## src/rtl/bcd_to_binary.sv

```systemverilog
// ---------------------------------------------------------------------------
// bcd_to_binary
//
// Sequential packed-BCD to binary converter using the reverse double-dabble
// algorithm: one shift/adjust step per clock, OUTPUT_WIDTH steps per result.
//
// Parameters
//   DECIMAL_DIGITS : number of packed BCD digits on i_bcd
//   OUTPUT_WIDTH   : binary result width (10**DECIMAL_DIGITS <= 2**OUTPUT_WIDTH)
//
// Ports
//   clk      : rising-edge clock
//   reset    : synchronous, active-high reset
//   i_start  : conversion request, only looked at while idle
//   i_bcd    : packed BCD operand, most significant digit in the top nibble
//   o_binary : registered result, held until the next result or reset
//   o_dv     : one-cycle result-valid strobe
//   o_busy   : high whenever the converter is not idle
//   o_err    : invalid-digit flag, valid alongside o_dv
// ---------------------------------------------------------------------------
module bcd_to_binary #(
    parameter int DECIMAL_DIGITS = 6,
    parameter int OUTPUT_WIDTH   = 24
) (
    input  logic                        clk,
    input  logic                        reset,
    input  logic                        i_start,
    input  logic [4*DECIMAL_DIGITS-1:0] i_bcd,
    output logic [OUTPUT_WIDTH-1:0]     o_binary,
    output logic                        o_dv,
    output logic                        o_busy,
    output logic                        o_err
);

    localparam int BCD_W = 4 * DECIMAL_DIGITS;
    localparam int CNT_W = $clog2(OUTPUT_WIDTH + 1);

    typedef enum logic [1:0] {
        IDLE,
        CONVERT,
        DONE
    } state_t;

    state_t                  state_reg,  state_next;
    logic [BCD_W-1:0]        bcd_reg,    bcd_next;
    logic [OUTPUT_WIDTH-1:0] acc_reg,    acc_next;
    logic [CNT_W-1:0]        cnt_reg,    cnt_next;
    logic [OUTPUT_WIDTH-1:0] binary_reg, binary_next;
    logic                    err_reg,    err_next;

    // Per-digit helpers
    logic [DECIMAL_DIGITS-1:0] digit_bad;
    logic [BCD_W-1:0]          shifted_bcd;
    logic [BCD_W-1:0]          adjusted_bcd;
    logic [OUTPUT_WIDTH-1:0]   shifted_acc;
    logic                      any_bad;
    logic                      last_step;

    // {bcd, acc} >> 1: the BCD LSB drops into the accumulator MSB.
    assign shifted_bcd = {1'b0, bcd_reg[BCD_W-1:1]};
    assign shifted_acc = {bcd_reg[0], acc_reg[OUTPUT_WIDTH-1:1]};

    generate
        for (genvar gi = 0; gi < DECIMAL_DIGITS; gi++) begin : g_digit
            logic [3:0] nibble;

            assign digit_bad[gi] = (i_bcd[4*gi +: 4] > 4'd9);

            // Halving a digit whose upper neighbour shifted a one into it
            // leaves 8 + n/2; subtracting 3 restores the decimal weight
            // (10/2 = 5 instead of 8). Strictly nibble-local, no carries.
            assign nibble = shifted_bcd[4*gi +: 4];
            assign adjusted_bcd[4*gi +: 4] = (nibble >= 4'd8) ? (nibble - 4'd3) : nibble;
        end
    endgenerate

    assign any_bad   = |digit_bad;
    assign last_step = (cnt_reg == CNT_W'(OUTPUT_WIDTH - 1));

    // State and datapath registers
    always_ff @(posedge clk) begin
        if (reset) begin
            state_reg  <= IDLE;
            bcd_reg    <= '0;
            acc_reg    <= '0;
            cnt_reg    <= '0;
            binary_reg <= '0;
            err_reg    <= 1'b0;
        end else begin
            state_reg  <= state_next;
            bcd_reg    <= bcd_next;
            acc_reg    <= acc_next;
            cnt_reg    <= cnt_next;
            binary_reg <= binary_next;
            err_reg    <= err_next;
        end
    end

    // Next-state and datapath logic
    always_comb begin
        state_next  = state_reg;
        bcd_next    = bcd_reg;
        acc_next    = acc_reg;
        cnt_next    = cnt_reg;
        binary_next = binary_reg;
        err_next    = err_reg;

        case (state_reg)
            IDLE: begin
                if (i_start) begin
                    bcd_next = i_bcd;
                    acc_next = '0;
                    cnt_next = '0;
                    if (any_bad) begin
                        // Invalid operand: report immediately, no conversion.
                        binary_next = '0;
                        err_next    = 1'b1;
                        state_next  = DONE;
                    end else begin
                        state_next  = CONVERT;
                    end
                end
            end

            CONVERT: begin
                bcd_next = adjusted_bcd;
                acc_next = shifted_acc;
                cnt_next = cnt_reg + CNT_W'(1);
                if (last_step) begin
                    binary_next = shifted_acc;
                    err_next    = 1'b0;
                    state_next  = DONE;
                end
            end

            DONE: begin
                state_next = IDLE;
            end

            default: begin
                state_next = IDLE;
            end
        endcase
    end

    // Outputs are decoded straight from registers only.
    assign o_binary = binary_reg;
    assign o_err    = err_reg;
    assign o_dv     = (state_reg == DONE);
    assign o_busy   = (state_reg != IDLE);

endmodule

```

## config.mk

```make
export PLATFORM = asap7
export DESIGN_NAME = bcd_to_binary
export DESIGN_NICKNAME = d
export VERILOG_FILES = /design/src/rtl/bcd_to_binary.sv
export SDC_FILE = /design/constraint.sdc
export NUM_CORES = 1
export LEC_CHECK = 0
export ABC_CLOCK_PERIOD_IN_PS = 240
export BUFFER_PORTS_ARGS = -buffer_cell BUFx2_ASAP7_75t_R
export CAP_MARGIN = 20
export CORE_ASPECT_RATIO = 0.5
export CORE_MARGIN = 2
export CORE_UTILIZATION = 58
export CORNER = BC
export DETAILED_ROUTE_END_ITERATION = 7
export PLACE_DENSITY = 0.82
export SYNTH_ARGS = -nofsm -noshare
export SYNTH_HDL_FRONTEND = slang
export SYNTH_SLANG_ARGS = --single-unit
```

## constraint.sdc

```tcl
# times in ps, capacitances in fF
create_clock -name clk -period 240 [get_ports clk]
set_input_delay 24 -clock clk [delete_from_list [all_inputs] [get_ports clk]]
set_output_delay 24 -clock clk [all_outputs]
set_load 10 [all_outputs]
```

=== After elaboration in Yosys (flattened, before gate mapping) ===
Index checks and enable logic that the tools add are counted.

* Logic and storage cells: 62
* Input port bits: 27
* Register bits: 80
* Output and inout port bits: 27

* Order comparisons: 12
* Add/subtract/negate cells: 7
* Multiplexer cells: 24
* Equality and inequality tests: 6
* Reductions and logical operators: 7

{| class="wikitable"
|+ Operator list
! kind !! number
|-
| case mux 24 bit (2 select lines) || 3
|-
| 2-to-1 mux 24 bit || 5
|-
| greater-than comparator 4 bit, second input constant || 6
|-
| 2-to-1 mux 4 bit || 6
|-
| greater-or-equal comparator 4 bit, second input constant || 5
|-
| subtractor 4 x 2 -> 4 bit, second input constant || 5
|-
| case mux 5 bit (2 select lines) || 1
|-
| 2-to-1 mux 2 bit || 3
|-
| != test 2 bit, second input constant || 3
|-
| OR reduction 6 bit || 1
|-
| adder 5 x 1 -> 5 bit, second input constant || 1
|-
| equality test 5 bit, second input constant || 1
|-
| 2-to-1 mux 5 bit || 1
|-
| greater-or-equal comparator 3 x 4 -> 1 bit, second input constant || 1
|-
| case mux 2 bit (2 select lines) || 1
|-
| AND reduction 2 bit || 2
|-
| AND reduction 4 bit || 1
|-
| nonzero test 2 bit || 2
|-
| subtractor 3 x 2 -> 4 bit, second input constant || 1
|-
| 2-to-1 mux 1 bit || 3
|-
| equality test 2 x 1 -> 1 bit, second input constant || 1
|-
| equality test 2 bit, second input constant || 1
|-
| zero test 2 bit || 1
|-
| case mux 1 bit (2 select lines) || 1
|}

=== Depth between registers and ports, before layout ===
Gate-level depths: netlist of the first run.

* Depth after elaboration: 5
* Gate-level depth with buffers: 8
* Depth with buffers taken out: 5

=== Worst setup path before layout of the first run ===
No wires, ideal clock.

* Path type: register -> register
* Start point: register cnt_reg[0]
* End point: register binary_reg[15] (netlist: o_binary[15])
* Setup slack: 30.9 ps
* Clock period less this slack: 209.1 ps
* Setup time: 14.6 ps
* Buffers on the path: 2
* Cell stages (with the launch flop): 8
* Data arrival time: 194.5 ps
* Required time: 225.4 ps
* Cell sequence: DFFHQNx1 > OR3x2 > OR3x1 > AO32x1 > BUFx6f > BUFx6f > OR5x1 > OAI21x1

* Word-level cells in the longest chain between the ends: 3

{| class="wikitable"
|+ RTL lines
! element !! RTL line !! source
|-
| start, declared || 47 || <nowiki>logic [CNT_W-1:0] cnt_reg, cnt_next;</nowiki>
|-
| start signal, assigned || 93 || <nowiki>cnt_reg <= cnt_next;</nowiki>
|-
| equality test 5 bit || 78 || <nowiki>assign last_step = (cnt_reg == CNT_W'(OUTPUT_WIDTH - 1));</nowiki>
|-
| != test 2 bit (no line) || n/a ||
|-
| AND reduction 4 bit (no line) || n/a ||
|-
| end signal, assigned || 94 || <nowiki>binary_reg <= binary_next;</nowiki>
|-
| end, declared || 48 || <nowiki>logic [OUTPUT_WIDTH-1:0] binary_reg, binary_next;</nowiki>
|}

Every way passes these cells.
A chain may end at the register's enable or synchronous reset.

=== Final worst setup path of the first run ===
* Start point: register state_reg[1]
* End point: output o_dv

* Word-level cells in the longest chain between the ends: 1

{| class="wikitable"
|+ RTL lines
! element !! RTL line !! source
|-
| start, declared || 44 || <nowiki>state_t state_reg, state_next;</nowiki>
|-
| start signal, assigned || 90 || <nowiki>state_reg <= state_next;</nowiki>
|-
| equality test 2 bit || 149 || <nowiki>assign o_dv = (state_reg == DONE);</nowiki>
|-
| end, declared || 30 || <nowiki>output logic o_dv,</nowiki>
|}

Every way passes these cells.

==> results of run 1 <==
## path summary, 6_finish.rpt
check               start      endpoint  slack [ps]
min             i_bcd[23]   bcd_reg[23]           1
max reg2reg    cnt_reg[0]  o_binary[19]          26
min reg2reg   bcd_reg[21]   bcd_reg[21]          40
max          state_reg[1]          o_dv           8
## worst min-delay path, cell delays in order
cell	delay, ps
BUFx2	12
INVx1	7
OAI22x1	6
AND2x2	13
## power by group
part           leakage (nW)  internal (mW)  switching (mW)
registers              13.0          0.511          0.0188
clock network          2.04          0.244           0.180
logic                  24.6         0.0718          0.0761
## kinds of logic after synthesis
logic type / synth area share [%]
AND/OR/NAND/NOR: 19.6
AO/OA/AOI/OAI: 26.7
buffers and inverters: 9.23
XOR/XNOR: 4.21
flip-flops: 40.3
## placed cells by master, fill, tap and decap left out, types with 9 or more instances in the layout
cell / count
OR5x1: 24
BUFx2: 55
NOR2x1: 9
DFFHQNx1: 78
BUFx4: 9
BUFx3: 9
NAND2x1: 12
OR2x2: 25
OA211x2: 24
AND2x2: 26
INVx1: 50
OAI21x1: 34
AO21x1: 9
OR3x1: 14
OA21x2: 17
OAI22x1: 24
XNOR2x2: 10
## cells in the mapped netlist
cell	instances
NOR2x2	1
AND3x1	2
OAI22x1	24
AO32x1	6
OR3x1	14
OR2x2	25
INVx1	50
AND4x1	1
OA21x2	17
AND2x2	26
AO22x1	1
DFFHQNx1	79
OR4x2	1
AO21x1	9
NOR2x1	9
BUFx6f	3
OR5x1	24
BUFx2	32
OAI21x1	34
OR3x2	2
AOI211x1	3
BUFx4f	2
AND2x4	1
XOR2x2	5
OA22x2	6
NAND2x1	12
AOI21x1	2
OA211x2	24
XNOR2x2	10
BUFx3	1
## metal layers
metal  vias up  wire length, um
M3         198              446
M5           0               32
M4          33              108
M7           -                0
M6           0                0
M2        2031              449
M1        1563                -
## per-stage QoR
stage               utilization (%)  setup WS [ps]  total power [mW]  hold slack (ps)  std cells
finish                         67.0           8.43              1.10             1.35        521
global route                   67.0           4.11              1.13            0.624        521
CTS                            67.0           8.91              1.10            0.211        521
detailed placement             64.5           28.3             0.695             39.7        505
global placement               64.5           32.3             0.694             39.9        505
floorplan                         -           30.9             0.674             37.6        426
## final cells by class
class | instances | area (sq um) | share of cell area, %
tap | 50 | 1.46 | 2.30
clock buffer | 14 | 2.17 | 3.43
multi-input combinational | 259 | 28.9 | 45.6
clock inverter | 2 | 0.175 | 0.276
sequential | 79 | 23.1 | 36.4
inverter | 50 | 2.19 | 3.46
timing repair buffer | 67 | 5.38 | 8.50
==> impl_metrics.yaml, run 1 <==
floorplan:
  initial_utilization_pct: 60.6
  die_x_um: 18.0
  row_count: 25
  die-area_sq_um: 199
  placeableCoreArea_sq_um: 94.4
  die_h_um: 11.0
  ioPinCount: 54
global_routing:
  grtUsageTotal_pct: 6.41
  grt_max_degree: 57
  use_m4_pct: 3.10
  grt_busiest_layer: "M2"
  grtUsagem3_pct: 11.0
  grt.overflow.total: 0
  grt_pass1_vias: 3472
  grt_pass1_wl_um: 1690
  grtUsagem2_pct: 15.4
finish:
  areaGrowthSynthToFinish_pct: 10.7
  antenna_cells: 0
  nets: 493
  final.fill_count: 505
  drive_gt1_share_pct: 42.9
  final_area_sq_um: 63.3
clocking:
  postCtsResizedCells: 0
  root_buffer: "BUFx4"
  hold_buffers: 0
  numCtsBuffers: 9
  cts_tree: "done"
  cts_setup_buffers: 0
  cts_sinks: 79
  cts_max_level: 3
  cts.reportedPaths.clkPinSlew_ps: 18
  clk_latency_ps: 47
  clock_path_buffers: 2
critical_path:
  path_class: "flip-flop to output port"
  max_stage_delay_ps: 55
  crit_family: "buffers and inverters"
  worst-path-buf-inv: 3
  crit_path_end_kind: "output port"
  cp.arrival_ps: 208
  path_cells: "INVx1, BUFx3, AND2x2, BUFx2"
  cp.depth: 4
  cp_max_fo: 30
  start_kind: "flip-flop"
  crit_slowest_cell: "DFFHQNx2"
  reg2reg_depth: 6
  required_ps: 216
placement:
  gp_congestion: 0.527
  portBuffers: 53
  post-dp-hpwl_um: 689
  place_area_sq_um: 60.9
power:
  p_leak_nw: 39.6
  p_per_area_nw_per_um2: 17400
  ir_worst_vdd_mv: 5.98
timing:
  setup_viol: 0
  worst_pin_slew_ps: 111
  timing_hold_violations_final: 0
  skew_ps: 2.83
  finalCriticalPeriod_ps: 232
  max_slew_margin_pct: 65.3
  timing.fmax_ghz: 4.32
  tns_ps: 0
  rsz0062_at_grt: "false"
  final_max_slew_viol_count: 0
  min_period_over_period_pct: 96.5
synthesis:
  synth_top_area_cell: "DFFHQNx1"
  syn_area_sq_um: 57.2
  syn_avg_cell_area_sq_um: 0.134
  ys_types: 30
  synthCells: 426
  yosys_warnings: 1
  synth_top_cell_area_share_pct: 40.3
  synth-seq-cells: 79
  syn_nets: 453
  synth_seq_area_share_pct: 40.3
  synth_area_leaders: "DFFHQNx1 (40%), OAI21x1 (6.9%), OAI22x1 (6.1%), OA211x2 (4.9%), OR5x1 (4.9%)"
routing:
  dr_total_vias: 3825
  drcViolationCount: 0
  drtIter0Drc: 125
  dr.pass1.iters: 4
  routed_wl_um: 1040
  via_per_inst: 7.34
  postRouteAntennaNets: 0
  wl_per_cell_um: 1.99
worst_hold_path:
  hold_path.class: "input port to flip-flop"
  hold_depth: 4
run_status:
  status: "finished, final reports clean"
flow_run:
  drv_cap: 0
Note: power is estimated with default switching activity, not from simulation.
==> run 2: changes to the inputs <==
Settings changed: CORE_ASPECT_RATIO 0.5 to 1.2.
==> run 2 against run 1 <==
Against the previous run:
- sequential share of layout area fell by 0.27 points
- clock skew increased by 0.71 ps
- sequential power barely moved
- critical path type unchanged
- critical path depth stayed put
- fmax up 2.5%
- combinational power about the same
- flip-flop and latch count did not move
==> impl_metrics.yaml, run 2 (synthesis results as in run 1) <==
clocking:
  root_buffer: "BUFx2"
  cts_setup_buffers: 0
  cts_tree: "done"
  clk_latency_ps: 47
  cts_sinks: 79
  cts.reportedPaths.clkPinSlew_ps: 28
  numCtsBuffers: 9
  cts_max_level: 3
  clock_path_buffers: 2
finish:
  final_cell_mix: "DFFHQNx1 (78), BUFx2 (66), INVx1 (50)"
  finalNonFillerCells: 553
  nets: 497
  areaGrowthSynthToFinish_pct: 11.5
  final_area_sq_um: 63.8
  seq_area_sq_um: 23.1
  layout_commonest_cell: "DFFHQNx1"
  antenna_cells: 0
  final.fill_count: 493
  drive_gt1_share_pct: 43.4
  multiInputGateArea_sq_um: 28.9
critical_path:
  max_stage_delay_ps: 57
  cp.arrival_ps: 202
  required_ps: 216
  cp_max_fo: 30
  start_kind: "flip-flop"
  crit_path_end_kind: "output port"
  path_cells: "INVx1, BUFx3, AND2x2, BUFx2"
  crit_slowest_cell: "DFFHQNx2"
  path_class: "flip-flop to output port"
routing:
  wl_m3_um: 495
  via_per_inst: 6.86
  wl_per_cell_um: 1.85
  routed_wl_um: 1020
  dr_total_vias: 3792
  drcViolationCount: 0
  postRouteAntennaNets: 0
  m2_length_um: 396
  dr.pass1.iters: 4
  dr_wl_m4_um: 101
  drtIter0Drc: 145
timing:
  tns_ps: 0
  worst_pin_slew_ps: 93.4
  finalCriticalPeriod_ps: 226
  skew_ps: 3.54
  final_max_slew_viol_count: 0
  max_slew_margin_pct: 70.8
  setup_viol: 0
  rsz0062_at_grt: "false"
  timing_hold_violations_final: 0
  min_period_over_period_pct: 94.2
  timing.fmax_ghz: 4.43
power:
  p_int_mw: 0.744
  clockPowerShare_pct: 32.8
  netSwitchingFraction_pct: 26.2
  power_switching_mw: 0.264
  p_leak_nw: 39.1
  pwr-share-seq_pct: 52.4
  report.power.total_mw: 1.01
  ir_worst_vdd_mv: 6.48
  combPwrFrac_pct: 14.8
  p_per_area_nw_per_um2: 15800
placement:
  place_area_sq_um: 62.0
  post-dp-hpwl_um: 713
  dpl.cell_count: 536
  gp_congestion: 0.530
  portBuffers: 53
global_routing:
  grt_pass1_wl_um: 1670
  grt_pass1_vias: 3568
  grtUsageTotal_pct: 6.44
  grt.overflow.total: 0
  grt_max_degree: 57
floorplan:
  initial_utilization_pct: 60.6
  placeableCoreArea_sq_um: 94.4
  row_count: 39
  ioPinCount: 54
  die_h_um: 14.9
  die-area_sq_um: 194
  die_x_um: 13.1
run_status:
  status: "finished, final reports clean"
worst_hold_path:
  hold_path.class: "input port to flip-flop"
flow_run:
  drv_cap: 0
-- run 2: cell count changes in the layout (fill, tap and decap cells not counted), sizes merged --
cell  previous run  this run
BUF             81        86
INV             52        51
-- run 2: worst paths after layout --
path / end / cells past startpoint / start / slack (ps)
worst max-delay path: o_dv / 4 / state_reg[1] / 14
worst min-delay path: bcd_reg[20] / 4 / i_bcd[20] / 7
worst max register to register: o_binary[16] / 6 / cnt_reg[1] / 17
worst min register to register: bcd_reg[21] / 1 / bcd_reg[21] / 41
-- run 2: through the flow --
stage          utilization [%]  setup slack, ps  hold slack (ps)
6_report                  67.6             14.0             6.52
5_1_grt                   67.6             2.91             4.11
4_1_cts                   67.5             7.15             5.44
3_5_place_dp              65.6             21.8             39.4
3_3_place_gp              65.6             24.2             39.5
2_1_floorplan                -             30.9             37.6
-- run 2: what timing repair did --
item | 4_1_cts | 5_1_grt
resized for setup | 0 | 1
hold buffers | 1 | 0
endpoints found under the setup margin | 0 | 1
endpoints found under the hold margin | 1 | 0
-- run 2: cell type report --
cell class | instances | area share (%)
flip-flops and latches | 79 | 36.1
inverters | 50 | 3.43
well taps | 78 | 3.57
clock buffers | 15 | 2.61
repair buffers | 71 | 8.87
clock inverters | 1 | 0.114
multi-input cells | 259 | 45.3
-- run 2: worst max-delay path, delay by kind of cell (launching register included) --
kind | cells | cell delay (ps)
buf+inv | 3 | 62
flops | 1 | 57
simple gates | 1 | 26
-- run 2: power by group through the flow --
stage                     logic (mW)  registers, mW  clock network (mW)
after floorplan                0.128          0.545                   0
after global placement         0.147          0.548                   0
after detailed placement       0.148          0.548                   0
after CTS                      0.149          0.528               0.332
after global routing           0.155          0.530               0.349
final                          0.149          0.529               0.330
-- run 2: metal layers --
layer  up-vias  track usage [%]  part of all wire (%)
M1        1571                -                     -
M2        2002             14.4                    39
M3         189             12.3                    48
M4          30             2.60                   9.9
M5           0             2.24                   2.6
M6           0                0                     0
M7           -                0                     0
==> run 3: changes to the inputs <==
==> constraint.sdc (replaced) <==
# times in ps, capacitances in fF
create_clock -name clk -period 240 [get_ports clk]
set_input_delay 60 -clock clk [delete_from_list [all_inputs] [get_ports clk]]
set_output_delay 60 -clock clk [all_outputs]
set_load 10 [all_outputs]
==> run 3 against run 2 <==
Against the previous run:
- non-clock buffer count is 3 higher
- flip-flop and latch count unchanged
- clock power up 25%
- register-to-register slack lost 2 ps
- sequential power barely moved
- combinational power about the same
- design area up 1.2%
- total power up 8.3%
==> impl_metrics.yaml, run 3 (synthesis results as in run 1) <==
placement:
  gp_congestion: 0.541
  place_area_sq_um: 62.0
  portBuffers: 53
  dpl.cell_count: 536
  post-dp-hpwl_um: 756
clocking:
  numCtsBuffers: 9
  cts_max_level: 3
  cts_sinks: 79
  cts.reportedPaths.clkPinSlew_ps: 30
  clock_path_buffers: 2
  cts_tree: "done"
  clk_latency_ps: 50
  hold_buffers: 0
  root_buffer: "BUFx2"
worst_hold_path:
  hold_path.class: "input port to flip-flop"
  hold_start: "i_bcd[23]"
  min_to: "bcd_reg[23]"
  hold_depth: 4
timing:
  rsz0062_at_grt: "false"
  min_period_over_period_pct: 97.2
  timing_hold_violations_final: 0
  finalCriticalPeriod_ps: 233
  worst_pin_slew_ps: 63.1
  final_max_slew_viol_count: 0
  tns_ps: 0
  timing.fmax_ghz: 4.29
  hold_ws_ps: 34.9
  setup_viol: 0
  skew_ps: 4.40
  max_slew_margin_pct: 80.3
routing:
  drcViolationCount: 0
  postRouteAntennaNets: 0
  dr_total_vias: 3885
  via_per_inst: 6.99
  dr.pass1.iters: 3
  routed_wl_um: 1080
  drtIter0Drc: 87
  wl_per_cell_um: 1.94
critical_path:
  reg2reg_to: "o_binary[8]"
  crit_family: "buffers and inverters"
  max_stage_delay_ps: 45
  crit_path_end_kind: "output port"
  ff2ff_setup_slack_ps: 15
  reg2reg_from: "cnt_reg[1]"
  worst-path-buf-inv: 2
  path_class: "flip-flop to output port"
  required_ps: 180
  start_kind: "flip-flop"
  cp_max_fo: 38
  cp.arrival_ps: 173
  crit_slowest_cell: "DFFHQNx1"
  reg2reg_depth: 6
  path_cells: "BUFx6f, NAND2x1, BUFx2"
global_routing:
  grt_max_degree: 39
  grtUsageTotal_pct: 6.81
  grt_pass1_vias: 3637
  grt.overflow.total: 0
  grt_pass1_wl_um: 1750
finish:
  final.fill_count: 502
  finalNonFillerCells: 556
  final_cell_mix: "DFFHQNx1 (78), BUFx2 (63), INVx1 (50)"
  fin_util_pct: 68.4
  nets: 500
  seq_area_sq_um: 23.1
  multiInputGateArea_sq_um: 28.9
  antenna_cells: 0
  areaGrowthSynthToFinish_pct: 12.9
  drive_gt1_share_pct: 43.7
  final_area_sq_um: 64.5
  layout_commonest_cell: "DFFHQNx1"
floorplan:
  row_count: 39
  initial_utilization_pct: 60.6
  die_x_um: 13.1
  die_h_um: 14.9
  placeableCoreArea_sq_um: 94.4
  die-area_sq_um: 194
  ioPinCount: 54
power:
  p_per_area_nw_per_um2: 16900
  ir_worst_vdd_mv: 5.33
  p_leak_nw: 40.1
flow_run:
  drv_cap: 0
run_status:
  status: "finished, final reports clean"
[run 3: power breakdown]
group / internal (mW) / switching [mW] / total, mW / leakage (nW)
Combinational: 0.0743 / 0.0777 / 0.152 / 25.2
Sequential: 0.510 / 0.0188 / 0.529 / 13.0
Clock: 0.227 / 0.183 / 0.411 / 1.90
Total: 0.812 / 0.280 / 1.09 / 40.1
[run 3: layout make-up]
class,instances,share of cell area (%)
clock buffer,14,3.21
clock inverter,2,0.226
inverter,50,3.39
multi-input combinational,259,44.7
sequential,79,35.7
tap,78,3.52
timing repair buffer,74,9.20
[run 3: repair_timing]
item | 4_1_cts | 5_1_grt
endpoints found under the setup margin | 1 | 1
setup buffers | 0 | 4
resized for setup | 1 | 0
[run 3: how the worst max path moves through the flow]
stage,from,to,slack (ps),cells after the start
3_5_place_dp,i_bcd[10],o_binary[21],19,7
2_1_floorplan,cnt_reg[0],o_binary[15],31,7
4_1_cts,state_reg[1],o_dv,6,3
3_3_place_gp,i_bcd[11],o_binary[21],21,7
5_1_grt,state_reg[0],o_busy,0.5,3
6_report,state_reg[0],o_busy,7,3
[run 3: worst register-to-register path, delay by kind of cell (launching register included)]
family	cells	stage delay, ps
DFF	1	49
buffers and inverters	1	30
AOI/OAI and AO/OA	2	36
and+or+nand+nor	3	99
[run 3: routing by layer]
metal	up-vias	track usage, %	routed length, um
M1	1577	-	-
M2	2059	15.1	410
M3	221	13.0	523
M4	28	2.83	123
M5	0	2.33	21
M6	0	0	0
M7	-	0	0
[run 3: stage by stage]
step                power, mW  worst slack [ps]
floorplan               0.674              30.9
global placement        0.695              20.8
detailed placement      0.697              19.4
CTS                      1.09              5.68
global route             1.11             0.546
finish                   1.09              6.77
